Note: the PDK is modified. The flow below ran on IHP SG13G2 with a modified .lib file, in which the cells' delays, pin capacitances and power were randomly rescaled. The results are therefore not those of the original IHP SG13G2. The other PDK files (.lef, .gds, wire RC) are unchanged.

==> config.mk <==
export PLATFORM = ihp-sg13g2
export DESIGN_NAME = i2c_cfg_sequencer
export DESIGN_NICKNAME = d
export VERILOG_FILES = /design/src/rtl/i2c_pkg.sv /design/src/rtl/i2c_delay_timer.sv /design/src/rtl/i2c_cfg_sequencer.sv
export SDC_FILE = /design/constraint.sdc
export NUM_CORES = 1
export LEC_CHECK = 0
export ABC_CLOCK_PERIOD_IN_PS = 2200
export BUFFER_PORTS_ARGS = -buffer_cell sg13g2_buf_4
export CAP_MARGIN = 20
export CORE_ASPECT_RATIO = 0.9
export CORE_MARGIN = 24
export CORE_UTILIZATION = 40
export CTS_BUF_LIST = sg13g2_buf_8
export CTS_CLUSTER_DIAMETER = 60
export DETAILED_ROUTE_END_ITERATION = 8
export LIB_FILES = /design/modified/sg13g2_stdcell_typ_1p20V_25C.lib
export SYNTH_ARGS = -nofsm -noshare
export SYNTH_HDL_FRONTEND = slang
export SYNTH_SLANG_ARGS = --single-unit
==> constraint.sdc <==
create_clock -name clk -period 2.2 [get_ports clk]
set_input_delay 0.11 -clock clk [delete_from_list [all_inputs] [get_ports clk]]
set_output_delay 0.11 -clock clk [all_outputs]
set_load 0.02 [all_outputs]
==> src/rtl/i2c_pkg.sv <==
`default_nettype none
// ============================================================================
//  Module      : i2c_pkg
//  Description : Shared types and constants for the I2C configuration
//                sequencer: FSM state encoding, ROM entry layout, opcodes
//                and a ceiling-log2 helper.
//  Revision    : 1.0 - initial release
// ============================================================================
package i2c_pkg;

    // ROM entry opcodes
    localparam logic [7:0] OP_WRITE = 8'h00;
    localparam logic [7:0] OP_DELAY = 8'h01;
    localparam logic [7:0] OP_END   = 8'hFF;

    typedef enum logic [3:0] {
        S_IDLE      = 4'd0,
        S_FETCH     = 4'd1,
        S_WAIT_ROM  = 4'd2,
        S_DECODE    = 4'd3,
        S_ISSUE     = 4'd4,
        S_WAIT_RESP = 4'd5,
        S_DELAY     = 4'd6,
        S_NEXT      = 4'd7,
        S_DONE      = 4'd8,
        S_ERROR     = 4'd9
    } seq_state_t;

    // One 32-bit ROM line; 'reg' is a keyword, so the register field is reg_addr
    typedef struct packed {
        logic [7:0] op;
        logic       pad;
        logic [6:0] dev;
        logic [7:0] reg_addr;
        logic [7:0] data;
    } cfg_entry_t;

    // Ceiling log2; returns 0 for values <= 1
    function automatic int mclog2(input int value);
        int r;
        r = 0;
        for (int i = 0; i < 31; i++) begin
            if ((1 << i) < value) r = i + 1;
        end
        return r;
    endfunction

endpackage
`default_nettype wire

==> src/rtl/i2c_delay_timer.sv <==
`default_nettype none
// ============================================================================
//  Module      : i2c_delay_timer
//  Description : Programmed-delay timer. A load captures a 24-bit unit count;
//                each unit lasts DLY_UNIT clocks via a free prescaler. The
//                expired output is high in the final cycle of the delay, so a
//                loaded count N keeps the caller waiting exactly N*DLY_UNIT
//                cycles. A count of 0 never expires (caller skips it).
//  Revision    : 1.0 - initial release
// ============================================================================
module i2c_delay_timer
    import i2c_pkg::*;
#(
    parameter int DLY_UNIT = 1000
) (
    input  logic        clk,
    input  logic        rst_n,
    input  logic        load,
    input  logic [23:0] count,
    output logic        expired
);

    localparam int             PW         = (DLY_UNIT > 1) ? mclog2(DLY_UNIT) : 1;
    localparam logic [PW-1:0]  C_PRE_TOP  = PW'(DLY_UNIT - 1);

    logic [23:0]   r_units;
    logic [PW-1:0] r_pre;

    // Unit down-counter with prescaler; holds at zero once the delay ends
    always_ff @(posedge clk) begin
        if (!rst_n) begin
            r_units <= '0;
            r_pre   <= '0;
        end else if (load) begin
            r_units <= count;
            r_pre   <= C_PRE_TOP;
        end else if (r_units != 24'd0) begin
            if (r_pre == '0) begin
                r_pre   <= C_PRE_TOP;
                r_units <= r_units - 24'd1;
            end else begin
                r_pre   <= r_pre - PW'(1);
            end
        end
    end

    assign expired = (r_units == 24'd1) && (r_pre == '0);

endmodule
`default_nettype wire

==> src/rtl/i2c_cfg_sequencer.sv <==
`default_nettype none
// ============================================================================
//  Module      : i2c_cfg_sequencer
//  Description : Walks the I2C configuration ROM from line 0 and issues one
//                register-write command per WRITE entry to the I2C byte
//                master, honouring DELAY entries, an END marker and NACKs.
//                Build option: I2C_RETRY_EN - retry a NACKed WRITE up to
//                MAX_RETRY times before flagging an error.
//  Revision    : 1.0 - initial release
// ============================================================================
module i2c_cfg_sequencer
    import i2c_pkg::*;
#(
    parameter int LINES     = 16,
    parameter int DW        = 32,
    parameter int DLY_UNIT  = 1000,
    parameter int MAX_RETRY = 3,
    parameter int AW        = mclog2(LINES)
) (
    input  logic          clk,
    input  logic          rst_n,
    input  logic          start,
    output logic          busy,
    output logic          done,
    output logic          error,
    output logic [AW-1:0] err_addr,
    output logic [AW-1:0] rom_addr,
    input  logic [DW-1:0] rom_data,
    output logic          cmd_valid,
    input  logic          cmd_ready,
    output logic [6:0]    cmd_dev,
    output logic [7:0]    cmd_reg,
    output logic [7:0]    cmd_data,
    input  logic          rsp_valid,
    input  logic          rsp_nack
);

    localparam logic [AW-1:0] C_LAST = AW'(LINES - 1);

    // The entry layout is fixed at 32 bits and retry counts cannot be negative
    if (DW != 32 || MAX_RETRY < 0) begin : g_bad_cfg
        $error("i2c_cfg_sequencer: DW must be 32 and MAX_RETRY >= 0");
    end

    seq_state_t  r_state;
    cfg_entry_t  r_entry;
    logic [31:0] w_raw;
    logic [23:0] w_count;
    logic        w_load;
    logic        w_expired;

    assign w_raw   = r_entry;
    assign w_count = w_raw[23:0];
    assign w_load  = (r_state == S_DECODE) && (r_entry.op == OP_DELAY);

`ifdef I2C_RETRY_EN
    localparam int            RW          = (MAX_RETRY > 0) ? mclog2(MAX_RETRY + 1) : 1;
    localparam logic [RW-1:0] C_MAX_RETRY = RW'(MAX_RETRY);
    logic [RW-1:0] r_retry;
`endif

    i2c_delay_timer #(
        .DLY_UNIT (DLY_UNIT)
    ) u_timer (
        .clk     (clk),
        .rst_n   (rst_n),
        .load    (w_load),
        .count   (w_count),
        .expired (w_expired)
    );

    // Sequencer FSM; every output is registered and updated on state entry
    always_ff @(posedge clk) begin
        if (!rst_n) begin
            r_state   <= S_IDLE;
            r_entry   <= '0;
            busy      <= 1'b0;
            done      <= 1'b0;
            error     <= 1'b0;
            err_addr  <= '0;
            rom_addr  <= '0;
            cmd_valid <= 1'b0;
            cmd_dev   <= '0;
            cmd_reg   <= '0;
            cmd_data  <= '0;
`ifdef I2C_RETRY_EN
            r_retry   <= '0;
`endif
        end else begin
            done <= 1'b0;
            case (r_state)
                S_IDLE: begin
                    if (start) begin
                        busy     <= 1'b1;
                        error    <= 1'b0;
                        rom_addr <= '0;
                        r_state  <= S_FETCH;
                    end
                end
                S_FETCH: begin
                    r_state <= S_WAIT_ROM;
                end
                S_WAIT_ROM: begin
                    r_entry <= rom_data;
                    r_state <= S_DECODE;
                end
                S_DECODE: begin
`ifdef I2C_RETRY_EN
                    r_retry <= '0;
`endif
                    case (r_entry.op)
                        OP_WRITE: begin
                            cmd_dev   <= r_entry.dev;
                            cmd_reg   <= r_entry.reg_addr;
                            cmd_data  <= r_entry.data;
                            cmd_valid <= 1'b1;
                            r_state   <= S_ISSUE;
                        end
                        OP_DELAY: begin
                            r_state <= (w_count == 24'd0) ? S_NEXT : S_DELAY;
                        end
                        OP_END: begin
                            done    <= 1'b1;
                            busy    <= 1'b0;
                            r_state <= S_DONE;
                        end
                        default: begin
                            error    <= 1'b1;
                            err_addr <= rom_addr;
                            busy     <= 1'b0;
                            r_state  <= S_ERROR;
                        end
                    endcase
                end
                S_ISSUE: begin
                    // Fields stay frozen until the master takes the command
                    if (cmd_ready) begin
                        cmd_valid <= 1'b0;
                        r_state   <= S_WAIT_RESP;
                    end
                end
                S_WAIT_RESP: begin
                    if (rsp_valid) begin
                        if (!rsp_nack) begin
                            r_state <= S_NEXT;
                        end
`ifdef I2C_RETRY_EN
                        else if (r_retry < C_MAX_RETRY) begin
                            r_retry   <= r_retry + RW'(1);
                            cmd_valid <= 1'b1;
                            r_state   <= S_ISSUE;
                        end
`endif
                        else begin
                            error    <= 1'b1;
                            err_addr <= rom_addr;
                            busy     <= 1'b0;
                            r_state  <= S_ERROR;
                        end
                    end
                end
                S_DELAY: begin
                    if (w_expired) r_state <= S_NEXT;
                end
                S_NEXT: begin
                    // The last line ends the sequence even without an END entry
                    if (rom_addr == C_LAST) begin
                        done    <= 1'b1;
                        busy    <= 1'b0;
                        r_state <= S_DONE;
                    end else begin
                        rom_addr <= rom_addr + AW'(1);
                        r_state  <= S_FETCH;
                    end
                end
                S_DONE: begin
                    r_state <= S_IDLE;
                end
                S_ERROR: begin
                    r_state <= S_IDLE;
                end
                default: begin
                    r_state <= S_IDLE;
                end
            endcase
        end
    end

endmodule
`default_nettype wire

==> ihp-sg13g2_excerpts/config.mk <==
# From ihp-sg13g2/config.mk (excerpt)
# The design's config.mk overrides what is set with ?=.
export DONT_USE_CELLS += \
sg13g2_lgcp_1 \
sg13g2_sighold \
sg13g2_slgcp_1 \
sg13g2_dfrbp_2
export MIN_ROUTING_LAYER    ?= Metal2
export MAX_ROUTING_LAYER    ?= Metal5
==> ihp-sg13g2_excerpts/tech.lef <==
# From ihp-sg13g2/lef/sg13g2_tech.lef (excerpt)
LAYER Metal1
  TYPE ROUTING ;
  DIRECTION HORIZONTAL ;
  PITCH 0.42 ;
  WIDTH 0.16 ;
END Metal1
LAYER Metal2
  TYPE ROUTING ;
  DIRECTION VERTICAL ;
  PITCH 0.48 ;
  WIDTH 0.20 ;
END Metal2
LAYER Metal3
  TYPE ROUTING ;
  DIRECTION HORIZONTAL ;
  PITCH 0.42 ;
  WIDTH 0.20 ;
END Metal3
LAYER Metal4
  TYPE ROUTING ;
  DIRECTION VERTICAL ;
  PITCH 0.48 ;
  WIDTH 0.20 ;
END Metal4
LAYER Metal5
  TYPE ROUTING ;
  DIRECTION HORIZONTAL ;
  PITCH 0.42 ;
  WIDTH 0.20 ;
END Metal5
# From ihp-sg13g2/lef/sg13g2_stdcell.lef (excerpt)
SITE CoreSite
  CLASS CORE ;
  SIZE 0.48 BY 3.78 ;
END CoreSite
==> ihp-sg13g2_excerpts/setRC.tcl <==
# From ihp-sg13g2/setRC.tcl (excerpt)
# kohm/um and pF/um, for estimates until the routed wires are extracted.
set_layer_rc -layer Metal2 -resistance 2.53519E-03 -capacitance 1.69121E-04
set_layer_rc -layer Metal3 -resistance 1.54329E-03 -capacitance 1.82832E-04
set_layer_rc -layer Metal4 -resistance 6.31424E-04 -capacitance 1.66454E-04
set_layer_rc -layer Metal5 -resistance 6.84051E-04 -capacitance 8.57431E-05
set_wire_rc -signal -resistance 2.07259E-03 -capacitance 1.73072E-04
set_wire_rc -clock -resistance 2.48603E-03 -capacitance 1.44812E-04
==> ihp-sg13g2_excerpts/modified/cells.lib <==
/* Modified .lib (not the original IHP SG13G2 values) */
/* An excerpt, not the whole library; the values are the modified ones that the flow read. Cells:
   for some kinds of gate, the type with the most total area after synthesis of the first run. Some
   cells of the worst setup path after layout of the first run are included. Some of that path's
   arcs have their delay table, with only the index points near the path's slews and loads. The
   other tables are samples, cut to their first index points. Other cells, attributes and tables are
   omitted. */
/* /design/modified/sg13g2_stdcell_typ_1p20V_25C.lib (modified) */
library (sg13g2_stdcell_typ_1p20V_25C) {
  delay_model : table_lookup;
  capacitive_load_unit (1,pf);
  leakage_power_unit : "1pW";
  time_unit : "1ns";
  voltage_unit : "1V";
  input_threshold_pct_fall : 50;
  input_threshold_pct_rise : 50;
  nom_voltage : 1.2;
  output_threshold_pct_fall : 50;
  output_threshold_pct_rise : 50;
  slew_lower_threshold_pct_fall : 20;
  slew_lower_threshold_pct_rise : 20;
  slew_upper_threshold_pct_fall : 80;
  slew_upper_threshold_pct_rise : 80;
  power_lut_template (POWER_7x7ds1) {
    variable_1 : input_transition_time;
    variable_2 : total_output_net_capacitance;
  }
  lu_table_template (TIMING_DELAY_7x7ds1) {
    variable_1 : input_net_transition;
    variable_2 : total_output_net_capacitance;
  }
  power_lut_template (passive_POWER_7x1ds1) {
    variable_1 : input_transition_time;
  }
  cell (sg13g2_a21oi_1) {
    area : 9.072;
    cell_leakage_power : 112.187;
    pin (Y) {
      direction : "output";
      function : "!((A1*A2)+B1)";
      timing () {
        related_pin : "A1";
        timing_sense : negative_unate;
        timing_type : combinational;
        cell_rise (TIMING_DELAY_7x7ds1) {
          index_1 ("0.0186, 0.0966");
          index_2 ("0.001, 0.0234");
          values ( \
            "0.0656743, 0.250184", \
            "0.101707, 0.295627" \
          );
        }
      }
      internal_power () {
        related_pin : "B1";
        rise_power (POWER_7x7ds1) {
          index_1 ("0.0186, 0.0966");
          index_2 ("0.001, 0.0234, 0.039");
          values ( \
            "0.00158744, 0.00190417, 0.00187495", \
            "0.00154536, 0.00172801, 0.00176201" \
          );
        }
      }
    }
    pin (A1) {
      direction : "input";
      capacitance : 0.00403865;
      rise_capacitance : 0.00400113;
      fall_capacitance : 0.00407617;
    }
    pin (A2) {
      direction : "input";
      capacitance : 0.00408632;
      rise_capacitance : 0.0041484;
      fall_capacitance : 0.00402423;
    }
    pin (B1) {
      direction : "input";
      capacitance : 0.00385691;
      rise_capacitance : 0.00395139;
      fall_capacitance : 0.00376244;
    }
  }
  cell (sg13g2_and2_1) {
    area : 9.072;
    cell_leakage_power : 176.141;
    pin (X) {
      direction : "output";
      function : "(A*B)";
    }
    pin (A) {
      direction : "input";
      capacitance : 0.00264426;
      rise_capacitance : 0.00264614;
      fall_capacitance : 0.00264237;
    }
    pin (B) {
      direction : "input";
      capacitance : 0.00263756;
      rise_capacitance : 0.00269308;
      fall_capacitance : 0.00258205;
    }
  }
  cell (sg13g2_and4_1) {
    area : 14.5152;
    pin (X) {
      direction : "output";
      function : "(A*B*C*D)";
      timing () {
        related_pin : "D";
        timing_sense : positive_unate;
        timing_type : combinational;
        cell_rise (TIMING_DELAY_7x7ds1) {
          index_1 ("0.0186, 0.0966");
          index_2 ("0.001, 0.0234");
          values ( \
            "0.195537, 0.311521", \
            "0.234667, 0.351187" \
          );
        }
      }
    }
    pin (A) {
      direction : "input";
      capacitance : 0.00246456;
      rise_capacitance : 0.00245066;
      fall_capacitance : 0.00247847;
    }
    pin (B) {
      direction : "input";
      capacitance : 0.00259562;
      rise_capacitance : 0.00263147;
      fall_capacitance : 0.00255976;
    }
    pin (C) {
      direction : "input";
      capacitance : 0.00259084;
      rise_capacitance : 0.00263637;
      fall_capacitance : 0.00254531;
    }
    pin (D) {
      direction : "input";
      capacitance : 0.00259912;
      rise_capacitance : 0.00265446;
      fall_capacitance : 0.00254376;
    }
  }
  cell (sg13g2_buf_1) {
    area : 7.2576;
    cell_leakage_power : 142.309;
    pin (X) {
      direction : "output";
      function : "A";
      timing () {
        related_pin : "A";
        timing_sense : positive_unate;
        timing_type : combinational;
        cell_rise (TIMING_DELAY_7x7ds1) {
          index_1 ("0.0966, 0.174, 0.3294, 0.6408");
          index_2 ("0.001, 0.0234, 0.039");
          values ( \
            "0.0738471, 0.132813, 0.171659", \
            "0.0923713, 0.151993, 0.190765", \
            "0.118288, 0.180407, 0.219106", \
            "0.15313, 0.221617, 0.259984" \
          );
        }
      }
    }
    pin (A) {
      direction : "input";
      capacitance : 0.00287451;
      rise_capacitance : 0.00291177;
      fall_capacitance : 0.00283724;
    }
  }
  cell (sg13g2_dfrbpq_1) {
    area : 48.9888;
    cell_leakage_power : 469.675;
    pin (Q) {
      direction : "output";
      function : "IQ";
      timing () {
        related_pin : "CLK";
        timing_sense : non_unate;
        timing_type : rising_edge;
        cell_fall (TIMING_DELAY_7x7ds1) {
          index_1 ("0.0186, 0.0966");
          index_2 ("0.001, 0.0234, 0.039");
          values ( \
            "0.185142, 0.250942, 0.292477", \
            "0.230273, 0.296224, 0.337924" \
          );
        }
      }
    }
    pin (CLK) {
      direction : "input";
      capacitance : 0.00288047;
      rise_capacitance : 0.00308812;
      fall_capacitance : 0.0026382;
      internal_power () {
        rise_power (passive_POWER_7x1ds1) {
          index_1 ("0.0186, 0.0966");
          values ( \
            "0.0124829, 0.0120464" \
          );
        }
      }
    }
    pin (D) {
      direction : "input";
      capacitance : 0.0014764;
      rise_capacitance : 0.00146591;
      fall_capacitance : 0.00148691;
    }
    pin (RESET_B) {
      direction : "input";
      capacitance : 0.00529013;
      rise_capacitance : 0.00530045;
      fall_capacitance : 0.00528152;
    }
    ff (IQ,IQN) {
      clear : "RESET_B'";
      clocked_on : "CLK";
      next_state : "D";
    }
  }
  cell (sg13g2_inv_1) {
    area : 5.4432;
    cell_leakage_power : 92.6147;
    pin (Y) {
      direction : "output";
      function : "!(A)";
      timing () {
        related_pin : "A";
        timing_sense : negative_unate;
        timing_type : combinational;
        cell_rise (TIMING_DELAY_7x7ds1) {
          index_1 ("0.0186, 0.0966, 0.174");
          index_2 ("0.001, 0.0234");
          values ( \
            "0.0283793, 0.117158", \
            "0.0549701, 0.175783", \
            "0.0682538, 0.222221" \
          );
        }
      }
    }
    pin (A) {
      direction : "input";
      capacitance : 0.00341227;
      rise_capacitance : 0.00347385;
      fall_capacitance : 0.00335069;
    }
  }
  cell (sg13g2_mux2_1) {
    area : 18.144;
    cell_leakage_power : 231.559;
    pin (X) {
      direction : "output";
      function : "(!S*A0)+(S*A1)";
      timing () {
        related_pin : "A0";
        timing_sense : positive_unate;
        timing_type : combinational;
        cell_rise (TIMING_DELAY_7x7ds1) {
          index_1 ("0.0186, 0.0966, 0.174");
          index_2 ("0.001, 0.0234");
          values ( \
            "0.0723191, 0.136964", \
            "0.104828, 0.169777", \
            "0.12695, 0.192716" \
          );
        }
      }
    }
    pin (A0) {
      direction : "input";
      capacitance : 0.00397619;
      rise_capacitance : 0.0040369;
      fall_capacitance : 0.00391545;
    }
    pin (A1) {
      direction : "input";
      capacitance : 0.00412499;
      rise_capacitance : 0.00418547;
      fall_capacitance : 0.00406452;
    }
    pin (S) {
      direction : "input";
      capacitance : 0.00722194;
      rise_capacitance : 0.00728812;
      fall_capacitance : 0.00715576;
    }
  }
  cell (sg13g2_nand2_1) {
    area : 7.2576;
    cell_leakage_power : 83.683;
    pin (Y) {
      direction : "output";
      function : "!(A*B)";
    }
    pin (A) {
      direction : "input";
      capacitance : 0.00392486;
      rise_capacitance : 0.00398159;
      fall_capacitance : 0.00386814;
    }
    pin (B) {
      direction : "input";
      capacitance : 0.00405024;
      rise_capacitance : 0.0042106;
      fall_capacitance : 0.00388987;
    }
  }
  cell (sg13g2_nand4_1) {
    area : 10.8864;
    pin (Y) {
      direction : "output";
      function : "!(A*B*C*D)";
      timing () {
        related_pin : "C";
        timing_sense : negative_unate;
        timing_type : combinational;
        cell_fall (TIMING_DELAY_7x7ds1) {
          index_1 ("0.0186, 0.0966");
          index_2 ("0.001, 0.0234");
          values ( \
            "0.123536, 0.401098", \
            "0.16355, 0.447879" \
          );
        }
      }
    }
    pin (A) {
      direction : "input";
      capacitance : 0.0039046;
      rise_capacitance : 0.00394736;
      fall_capacitance : 0.00386183;
    }
    pin (B) {
      direction : "input";
      capacitance : 0.00409406;
      rise_capacitance : 0.00422549;
      fall_capacitance : 0.00396262;
    }
    pin (C) {
      direction : "input";
      capacitance : 0.00411954;
      rise_capacitance : 0.00426825;
      fall_capacitance : 0.00397082;
    }
    pin (D) {
      direction : "input";
      capacitance : 0.0040791;
      rise_capacitance : 0.00424493;
      fall_capacitance : 0.00391329;
    }
  }
  cell (sg13g2_nor2_1) {
    area : 7.2576;
    cell_leakage_power : 116.093;
    pin (Y) {
      direction : "output";
      function : "!(A+B)";
    }
    pin (A) {
      direction : "input";
      capacitance : 0.00331434;
      rise_capacitance : 0.00328328;
      fall_capacitance : 0.00334541;
    }
    pin (B) {
      direction : "input";
      capacitance : 0.00318178;
      rise_capacitance : 0.00326212;
      fall_capacitance : 0.00310142;
    }
  }
  cell (sg13g2_nor4_2) {
    area : 21.7728;
    pin (Y) {
      direction : "output";
      function : "!(A+B+C+D)";
      timing () {
        related_pin : "A";
        timing_sense : negative_unate;
        timing_type : combinational;
        cell_rise (TIMING_DELAY_7x7ds1) {
          index_1 ("0.0966, 0.174, 0.3294, 0.6408");
          index_2 ("0.001, 0.0468, 0.078");
          values ( \
            "0.206357, 0.622301, 0.901715", \
            "0.231504, 0.651798, 0.931528", \
            "0.265665, 0.703621, 0.984266", \
            "0.305376, 0.790713, 1.08032" \
          );
        }
      }
    }
    pin (A) {
      direction : "input";
      capacitance : 0.00627718;
      rise_capacitance : 0.00620466;
      fall_capacitance : 0.00634969;
    }
    pin (B) {
      direction : "input";
      capacitance : 0.0062317;
      rise_capacitance : 0.00621279;
      fall_capacitance : 0.00625061;
    }
    pin (C) {
      direction : "input";
      capacitance : 0.00618255;
      rise_capacitance : 0.00621316;
      fall_capacitance : 0.00615193;
    }
    pin (D) {
      direction : "input";
      capacitance : 0.00603203;
      rise_capacitance : 0.00623336;
      fall_capacitance : 0.00583069;
    }
  }
  cell (sg13g2_o21ai_1) {
    area : 9.072;
    cell_leakage_power : 145.636;
    pin (Y) {
      direction : "output";
      function : "!((A1+A2)*B1)";
      timing () {
        related_pin : "A1";
        timing_sense : negative_unate;
        timing_type : combinational;
        cell_rise (TIMING_DELAY_7x7ds1) {
          index_1 ("0.0186, 0.0966");
          index_2 ("0.001, 0.0234");
          values ( \
            "0.098257, 0.328732", \
            "0.140162, 0.376367" \
          );
        }
      }
      internal_power () {
        related_pin : "B1";
        rise_power (POWER_7x7ds1) {
          index_1 ("0.0186, 0.0966, 0.174");
          index_2 ("0.001, 0.0234");
          values ( \
            "0.00155353, 0.00202463", \
            "0.00141284, 0.00180812", \
            "0.00154886, 0.00167542" \
          );
        }
      }
    }
    pin (A1) {
      direction : "input";
      capacitance : 0.00448416;
      rise_capacitance : 0.00460736;
      fall_capacitance : 0.00436096;
    }
    pin (A2) {
      direction : "input";
      capacitance : 0.004443;
      rise_capacitance : 0.00469163;
      fall_capacitance : 0.00419437;
    }
    pin (B1) {
      direction : "input";
      capacitance : 0.00426881;
      rise_capacitance : 0.00438849;
      fall_capacitance : 0.00414912;
    }
  }
  cell (sg13g2_or2_1) {
    area : 9.072;
    cell_leakage_power : 109.15;
    pin (X) {
      direction : "output";
      function : "(A+B)";
      timing () {
        related_pin : "A";
        timing_sense : positive_unate;
        timing_type : combinational;
        cell_rise (TIMING_DELAY_7x7ds1) {
          index_1 ("0.0186, 0.0966");
          index_2 ("0.001, 0.0234, 0.039");
          values ( \
            "0.0597487, 0.129681, 0.17572", \
            "0.0991422, 0.16963, 0.215725" \
          );
        }
      }
    }
    pin (A) {
      direction : "input";
      capacitance : 0.00269094;
      rise_capacitance : 0.00268064;
      fall_capacitance : 0.00270123;
    }
    pin (B) {
      direction : "input";
      capacitance : 0.00250386;
      rise_capacitance : 0.00256037;
      fall_capacitance : 0.00244734;
    }
  }
  cell (sg13g2_tiehi) {
    area : 7.2576;
    cell_leakage_power : 48.7755;
    pin (L_HI) {
      direction : "output";
      function : "1";
    }
  }
  cell (sg13g2_xnor2_1) {
    area : 14.5152;
    cell_leakage_power : 198.662;
    pin (Y) {
      direction : "output";
      function : "!(A^B)";
      timing () {
        related_pin : "A";
        timing_sense : non_unate;
        timing_type : combinational;
        cell_rise (TIMING_DELAY_7x7ds1) {
          index_1 ("0.0186, 0.0966");
          index_2 ("0.001, 0.0234, 0.039");
          values ( \
            "0.0859458, 0.294536, 0.436628", \
            "0.129462, 0.345361, 0.488029" \
          );
        }
      }
    }
    pin (A) {
      direction : "input";
      capacitance : 0.00607153;
      rise_capacitance : 0.00610738;
      fall_capacitance : 0.00603569;
    }
    pin (B) {
      direction : "input";
      capacitance : 0.00549537;
      rise_capacitance : 0.00551838;
      fall_capacitance : 0.00547237;
    }
  }
}
The following results are with the modified .lib, not the original.
-- The excerpt's cells in the synthesized netlist of the first run
- instances and area (cell ; number ; area (um^2)):
    dfrbpq_1 ; 105 ; 5143.8
    a21oi_1 ; 74 ; 671.3
    o21ai_1 ; 67 ; 607.8
    mux2_1 ; 33 ; 598.8
    and2_1 ; 38 ; 344.7
    buf_1 ; 46 ; 333.8
    nand2_1 ; 38 ; 275.8
    nand4_1 ; 20 ; 217.7
    nor2_1 ; 27 ; 196.0
    xnor2_1 ; 13 ; 188.7
    and4_1 ; 10 ; 145.2
    nor4_2 ; 5 ; 108.9
    inv_1 ; 12 ; 65.3
    or2_1 ; 7 ; 63.5
    tiehi ; 1 ; 7.3
    types not in the excerpt (14) ; 88 ; 963.3
    total ; 584 ; 9931.9

-- Cell delays on the worst setup path of the routed design of the first run
Loads are pin plus wire capacitance. Wire resistance can move a delay away from a plain table lookup.
- path type: register to register
- clock arrival at the launching flip-flop: 0.2182 ns
- arcs (cell ; arc ; edge in and out ; wire delay to the input (ns) ; slew at the input (ns) ; fanout ; output load (pF) ; arc delay (ns) ; output arrival (ns)):
    dfrbpq_1 ; CLK -> Q ; rise -> fall ; 0.0000 ; 0.0289 ; 5 ; 0.0281 ; 0.2695 ; 0.4876
    nor4_2 ; A -> Y ; fall -> rise ; 0.0002 ; 0.1102 ; 3 ; 0.0139 ; 0.3282 ; 0.8160
    buf_1 ; A -> X ; rise -> rise ; 0.0002 ; 0.2650 ; 4 ; 0.0216 ; 0.1635 ; 0.9796
    nand4_1 ; C -> Y ; rise -> fall ; 0.0003 ; 0.0871 ; 3 ; 0.0170 ; 0.3618 ; 1.3418
    nor4_2 ; A -> Y ; fall -> rise ; 0.0001 ; 0.3566 ; 2 ; 0.0095 ; 0.3515 ; 1.6934
    buf_2 ; A -> X ; rise -> rise ; 0.0001 ; 0.2340 ; 3 ; 0.0159 ; 0.1383 ; 1.8318
    and4_1 ; D -> X ; rise -> rise ; 0.0001 ; 0.0445 ; 1 ; 0.0042 ; 0.2250 ; 2.0570
    nor3_1 ; C -> Y ; rise -> fall ; 0.0000 ; 0.0609 ; 1 ; 0.0023 ; 0.0609 ; 2.1179
- arrival: 2.1179 ns
- required time: 2.2602 ns
- slack: 0.1422 ns

The following results are with the modified .lib, not the original.
==> run summary, run 1 <==
tap cells: 0
Num CTS Buffers: 17
Power Dens Cells: 553 mW/mm^2
Slew @ Worst Pin: 0.499 ns
largest net degree at the start of global routing: 17
Wirelength per Cell: 25.3 um
Final Slew Violations: 0
Largest Register: r_entry
H-tree Lvls: 4
# port buffers: 72
Cell Area, Placed: 0.0119 sq mm
dominant delay contributor by cell family on the critical path: simple AND/OR/NAND/NOR gates
Placer Congestion: 0.504
Max Root-Sink Buffers: 2
Non-Filler Instances: 813
Hold Path Class: in -> reg
FP Rows: 38
die extent in x: 214 um
Power Total: 6.87 mW
Fin Hold WS: 0.149 ns
DRC errors left: 0
Synth cell types: 29
Initial Util: 41.6%
maxcap violations: 0
drt first-iter violations: 270
Syn Area/Cell: 17.0 sq um
Die Area: 0.0423 sq mm
mapped cell area: 0.00993 sq mm
failing checks: max-fanout violations
sequential fraction of the synthesis area: 51.8%
Mapped Cells: 584
Setup CP Type: reg -> reg
CP Cell Sequence: nor4_2 > buf_1 > nand4_1 > nor4_2 > buf_2 > and4_1 > nor3_1
Final Core Density: 52.0%
share of layout cells above drive strength 1: 13.0%
status: finished, violations left
n_diodes: 0
Slew HR: 80.1%
DP Worst Slack: 0.156 ns
Setup TNS: 0 ns
total number of vias: 4749
DRT Pass-1 Iters: 4
Total GRT Usage: 6.69%
startpoint class of the critical path: register
slowest CP cell: nand4_1
Worst-path clk slew: 0.03 ns
hold_buf cts: 0
worst IR drop on VDD: 17000 uV
Final HPWL DP: 16800 um
Final Hold Viols: 0
RSZ-0062 raised after global routing: no
Metal3 routed WL: 9700 um
core footprint: 0.0239 sq mm
Worst Path Buf+Inv: 2
CTS sink cnt: 105
max-fanout violation count: 1
Final setup viols: 0
I/O Pins: 73
Clock Latency Late Sink: 0.22 ns
Pleak: 688 nW
antenna violations before repair: 0
Max Clock Freq: 486 MHz
CTS tree: done
GRT overflow: 0
number of fillers in the final layout: 1400
Final period util: 93.5%
FF+latch count, synth: 105
Root Driver: buf_8
Final #Nets: 846
CP Data Required Time: 2.26 ns
total wire length: 20600 um
synth warn: 1
Worst Skew: 0.00372 ns
first-pass GRT wire length: 32800 um
crit path DAT: 2.12 ns
Area Growth Syn to Fin: 25.0%
most used cell, CP: nor4_2
Routed Metal2 length: 10600 um
via/cell ratio: 5.84
routed length on Metal4: 344 um
critical path's largest stage delay: 0.36 ns
worst setup margin: 0.142 ns
post-route ant nets: 0
Placed Cells incl. Taps: 787
min Tclk post-route: 2.06 ns
Worst setup EP type: register
via count of the first global-routing pass: 5103
max reg flops: 32
crit-path max FO: 5
design area: 0.0124 sq mm
die height: 197 um
biggest registers after layout: r_entry: 32 flops, u_timer.r_units: 24 flops, u_timer.r_pre: 10 flops
[per-layer routing]
layer   vias to the layer above  global-route usage [%]  share of wire (%)
Metal1                     2535                       -                  -
Metal2                     2130                    15.3                 51
Metal3                       84                    11.7                 47
Metal4                        0                   0.135                1.7
Metal5                        -                       0                  0
[placed cells by master, fill, tap and decap left out]
master    instances
a221oi_1         11
and3_1            2
nor2_1           27
mux2_1           33
o21ai_1          67
buf_4            73
buf_2             7
nand3b_1          4
nand2_1          38
buf_8            17
nor4_1           16
and4_1           10
nor3_1           21
inv_1            19
nand2b_1          1
nor4_2            6
a22oi_1           3
nand3_1          15
xor2_1            2
tiehi           105
nand4_1          20
and2_1           38
or2_1             7
a21oi_1          74
or3_1             2
or4_1             2
xnor2_1          13
a21o_1            1
nor2b_2           1
dfrbpq_1        105
buf_1            67
nor3_2            2
nor2b_1           4
[what timing repair did]
| action | CTS | global route |
|---|---|---|
| setup endpoints to repair | 0 | 4 |
| gates resized for setup | 0 | 2 |
| setup buffers | 0 | 2 |
[logic make-up (layout without fill, tap and decap cells)]
logic type | count (synthesis) | count (layout) | share of synthesized area, %
AOI/OAI and AO/OA | 156 | 156 | 14.9
xor gates and xnor gates | 15 | 15 | 2.19
other | 1 | 105 | 0.0731
and+or+nand+nor | 216 | 216 | 21.0
buffers and inverters | 58 | 183 | 4.02
muxes | 33 | 33 | 6.03
DFF | 105 | 105 | 51.8
[synthesized netlist by cell type]
| library cell | count | area (sq um) |
|---|---|---|
| nor2b_1 | 5 | 45.4 |
| or4_1 | 2 | 29.0 |
| nand2_1 | 38 | 276 |
| and3_1 | 2 | 25.4 |
| a22oi_1 | 3 | 32.5 |
| mux2_1 | 33 | 599 |
| a21o_1 | 1 | 12.7 |
| and2_1 | 38 | 345 |
| nand2b_1 | 1 | 9.07 |
| nor3_1 | 21 | 191 |
| o21ai_1 | 67 | 608 |
| tiehi | 1 | 7.26 |
| a221oi_1 | 11 | 160 |
| nor4_2 | 5 | 109 |
| nor3_2 | 2 | 32.7 |
| dfrbpq_1 | 105 | 5140 |
| nor2_1 | 27 | 196 |
| or3_1 | 2 | 25.4 |
| or2_1 | 7 | 63.5 |
| nand4_1 | 20 | 218 |
| nor4_1 | 17 | 185 |
| a21oi_1 | 74 | 671 |
| nand3b_1 | 4 | 50.8 |
| inv_1 | 12 | 65.3 |
| nand3_1 | 15 | 136 |
| xor2_1 | 2 | 29.0 |
| and4_1 | 10 | 145 |
| xnor2_1 | 13 | 189 |
| buf_1 | 46 | 334 |
[where the power goes]
part | switching (mW) | total, mW | internal (mW)
Sequential | 0.190 | 3.55 | 3.36
Clock | 0.487 | 1.16 | 0.671
Combinational | 1.35 | 2.16 | 0.813
Total | 2.03 | 6.87 | 4.84
[worst register-to-register path, stage by stage (launching register included)]
cell and delay [ns]:
dfrbpq_1 0.27, nor4_2 0.33, buf_1 0.16, nand4_1 0.36
nor4_2 0.35, buf_2 0.14, and4_1 0.23, nor3_1 0.06
[final timing paths]
check / startpoint / to / slack (ns) / cells past startpoint
max reg2reg: u_timer.r_units[0] / u_timer.r_units[22] / 0.14 / 7
min: rst_n / u_timer.r_units[4] / 0.15 / 3
min reg2reg: cmd_dev[1] / cmd_dev[1] / 0.44 / 2
max: u_timer.r_units[0] / u_timer.r_units[22] / 0.14 / 7
[cell type report]
class	count	area, sq um	share of cell area, %
clock inverters	7	38.1	0.307
multi-input cells	420	4400	35.4
flip-flops and latches	105	5140	41.4
clock buffers	17	401	3.23
tie cells	105	762	6.14
repair buffers	147	1610	13.0
inverters	12	65.3	0.526
Power figures use the tool's default switching activity.
==> run 2, diff against run 1 <==
--- a/config.mk
+++ b/config.mk
@@ -5,7 +5,7 @@
 export SDC_FILE = /design/constraint.sdc
 export NUM_CORES = 1
 export LEC_CHECK = 0
-export ABC_CLOCK_PERIOD_IN_PS = 2200
+export ABC_CLOCK_PERIOD_IN_PS = 2250
 export BUFFER_PORTS_ARGS = -buffer_cell sg13g2_buf_4
 export CAP_MARGIN = 20
 export CORE_ASPECT_RATIO = 0.9
@@ -15,6 +15,7 @@
 export CTS_CLUSTER_DIAMETER = 60
 export DETAILED_ROUTE_END_ITERATION = 8
 export LIB_FILES = /design/modified/sg13g2_stdcell_typ_1p20V_25C.lib
+export SKIP_LAST_GASP = 1
 export SYNTH_ARGS = -nofsm -noshare
 export SYNTH_HDL_FRONTEND = slang
 export SYNTH_SLANG_ARGS = --single-unit
==> constraint.sdc (replaced) <==
create_clock -name clk -period 2.25 [get_ports clk]
set_input_delay 0.1125 -clock clk [delete_from_list [all_inputs] [get_ports clk]]
set_output_delay 0.1125 -clock clk [all_outputs]
set_load 0.005 [all_outputs]
The following results are with the modified .lib, not the original.
==> run 2 against run 1 <==
  * The run still ends with max-fanout violations unresolved
  * Power about the same
  * Combinational power up 5%
  * Final area up 0.48%
  * Register-to-register slack about the same
  * Largest cell class unchanged
  * Routed wire length up 3.0%
  * Final cell count up 1.1%
  * Maximum frequency down 2.0%
  * Critical path type unchanged
  * Non-clock buffer count up 9
  * Clock-buffer cell count unchanged
  * Clock skew up 0.0021 ns
  * Clock power about the same
==> run summary, run 2 (synthesis results as in run 1) <==
status: finished, violations left
failing checks: max-fanout violations
Final #Nets: 855
Worst Skew: 0.00579 ns
Setup TNS: 0 ns
crit path DAT: 2.14 ns
max-fanout violation count: 1
Final Hold Viols: 0
RSZ-0062 raised after global routing: yes
Clock Latency Late Sink: 0.22 ns
number of fillers in the final layout: 1374
GRT overflow: 0
n_diodes: 0
drt first-iter violations: 192
Wirelength per Cell: 25.8 um
Largest Register: r_entry
CTS sink cnt: 105
Power Total: 6.87 mW
share of layout cells above drive strength 1: 13.0%
Worst setup EP type: register
Final period util: 93.3%
post-route ant nets: 0
Final HPWL DP: 16900 um
via/cell ratio: 5.94
core footprint: 0.0239 sq mm
Max Root-Sink Buffers: 2
R2R cell count: 7
FP Rows: 38
Max Clock Freq: 476 MHz
I/O Pins: 73
Slew HR: 79.0%
biggest registers after layout: r_entry: 32 flops, u_timer.r_units: 24 flops, u_timer.r_pre: 10 flops
total number of vias: 4883
die extent in x: 214 um
Setup CP Type: reg -> reg
via count of the first global-routing pass: 4980
DRC errors left: 0
hold_buf cts: 0
Hold Path Class: in -> reg
min Tclk post-route: 2.10 ns
Placer Congestion: 0.504
Power Dens Cells: 550 mW/mm^2
CTS tree: done
reg-to-reg slack, setup: 0.15 ns
die height: 197 um
commonest cells after routing, fill and taps aside: dfrbpq_1 (105), tiehi (105), buf_1 (75), a21oi_1 (74), buf_4 (72)
Num CTS Buffers: 17
worst IR drop on VDD: 10200 uV
# port buffers: 72
Initial Util: 41.6%
H-tree Lvls: 4
largest net degree at the start of global routing: 17
startpoint class of the critical path: register
CP Data Required Time: 2.29 ns
Die Area: 0.0423 sq mm
Area Growth Syn to Fin: 25.6%
antenna violations before repair: 0
Final Slew Violations: 0
total wire length: 21200 um
crit-path max FO: 7
max reg flops: 32
tap cells: 0
Total GRT Usage: 6.73%
Fin Hold WS: 0.124 ns
Pleak: 690 nW
first-pass GRT wire length: 32700 um
maxcap violations: 0
worst hold path depth: 3
Root Driver: buf_8
Slew @ Worst Pin: 0.527 ns
Worst-path clk slew: 0.03 ns
Final setup viols: 0
DRT Pass-1 Iters: 4
-- run 2: changes by cell type in the layout (fill, tap and decap cells not counted) --
cell,previous run,this run
buf_4,73,72
buf_1,67,75
and4_2,0,1
nor2b_2,1,0
buf_2,7,9
and4_1,10,9
nor2b_1,4,5
-- run 2: power by group --
group          internal [mW]  total (mW)  switching (mW)
Combinational          0.885        2.26            1.37
Sequential              3.29        3.47           0.184
Clock                  0.656        1.14           0.481
Total                   4.83        6.87            2.04
-- run 2: final cells by class --
type	count	area, sq um	share of cell area, %
multi-input cells	420	4390	35.2
flip-flops and latches	105	5140	41.2
tie cells	105	762	6.11
clock buffers	17	401	3.21
inverters	12	65.3	0.524
repair buffers	156	1670	13.4
clock inverters	7	38.1	0.305
-- run 2: what timing repair did --
action	in CTS	in global routing
setup buffers	0	13
endpoints found under the setup margin	3	25
gates resized for setup	1	1
pin swaps	1	6
-- run 2: layer usage --
layer   track usage [%]  vias to the layer above  wire [um]
Metal5                0                        -          0
Metal1                -                     2548          -
Metal3             11.9                       98      10100
Metal4            0.146                        0        486
Metal2             15.2                     2237      10600
-- run 2: stage by stage --
stage	area [sq um]	util [%]	cells	setup WS [ns]
finish	12500	52.3	822	0.150
global route	12500	52.3	822	-0.0314
CTS	12400	51.8	809	0.00155
detailed placement	11900	50.0	785	-0.000876
global placement	11900	50.0	785	0.0922
floorplan	10700	-	688	0.164
-- run 2: worst max-delay path, stage by stage, from the launching register on --
cell and delay, ns:
dfrbpq_1 0.25, nor3_1 0.32, buf_1 0.21, nand3_1 0.15, buf_1 0.17, nor3_1 0.38
a221oi_1 0.24, nor3_1 0.21
-- run 2: worst paths after layout --
| path | from | end |
|---|---|---|
| worst max register to register | u_timer.r_pre[0] | u_timer.r_units[9] |
| worst min-delay path | rst_n | busy |
| worst min register to register | cmd_valid | cmd_valid |
| worst max-delay path | u_timer.r_pre[0] | u_timer.r_units[9] |
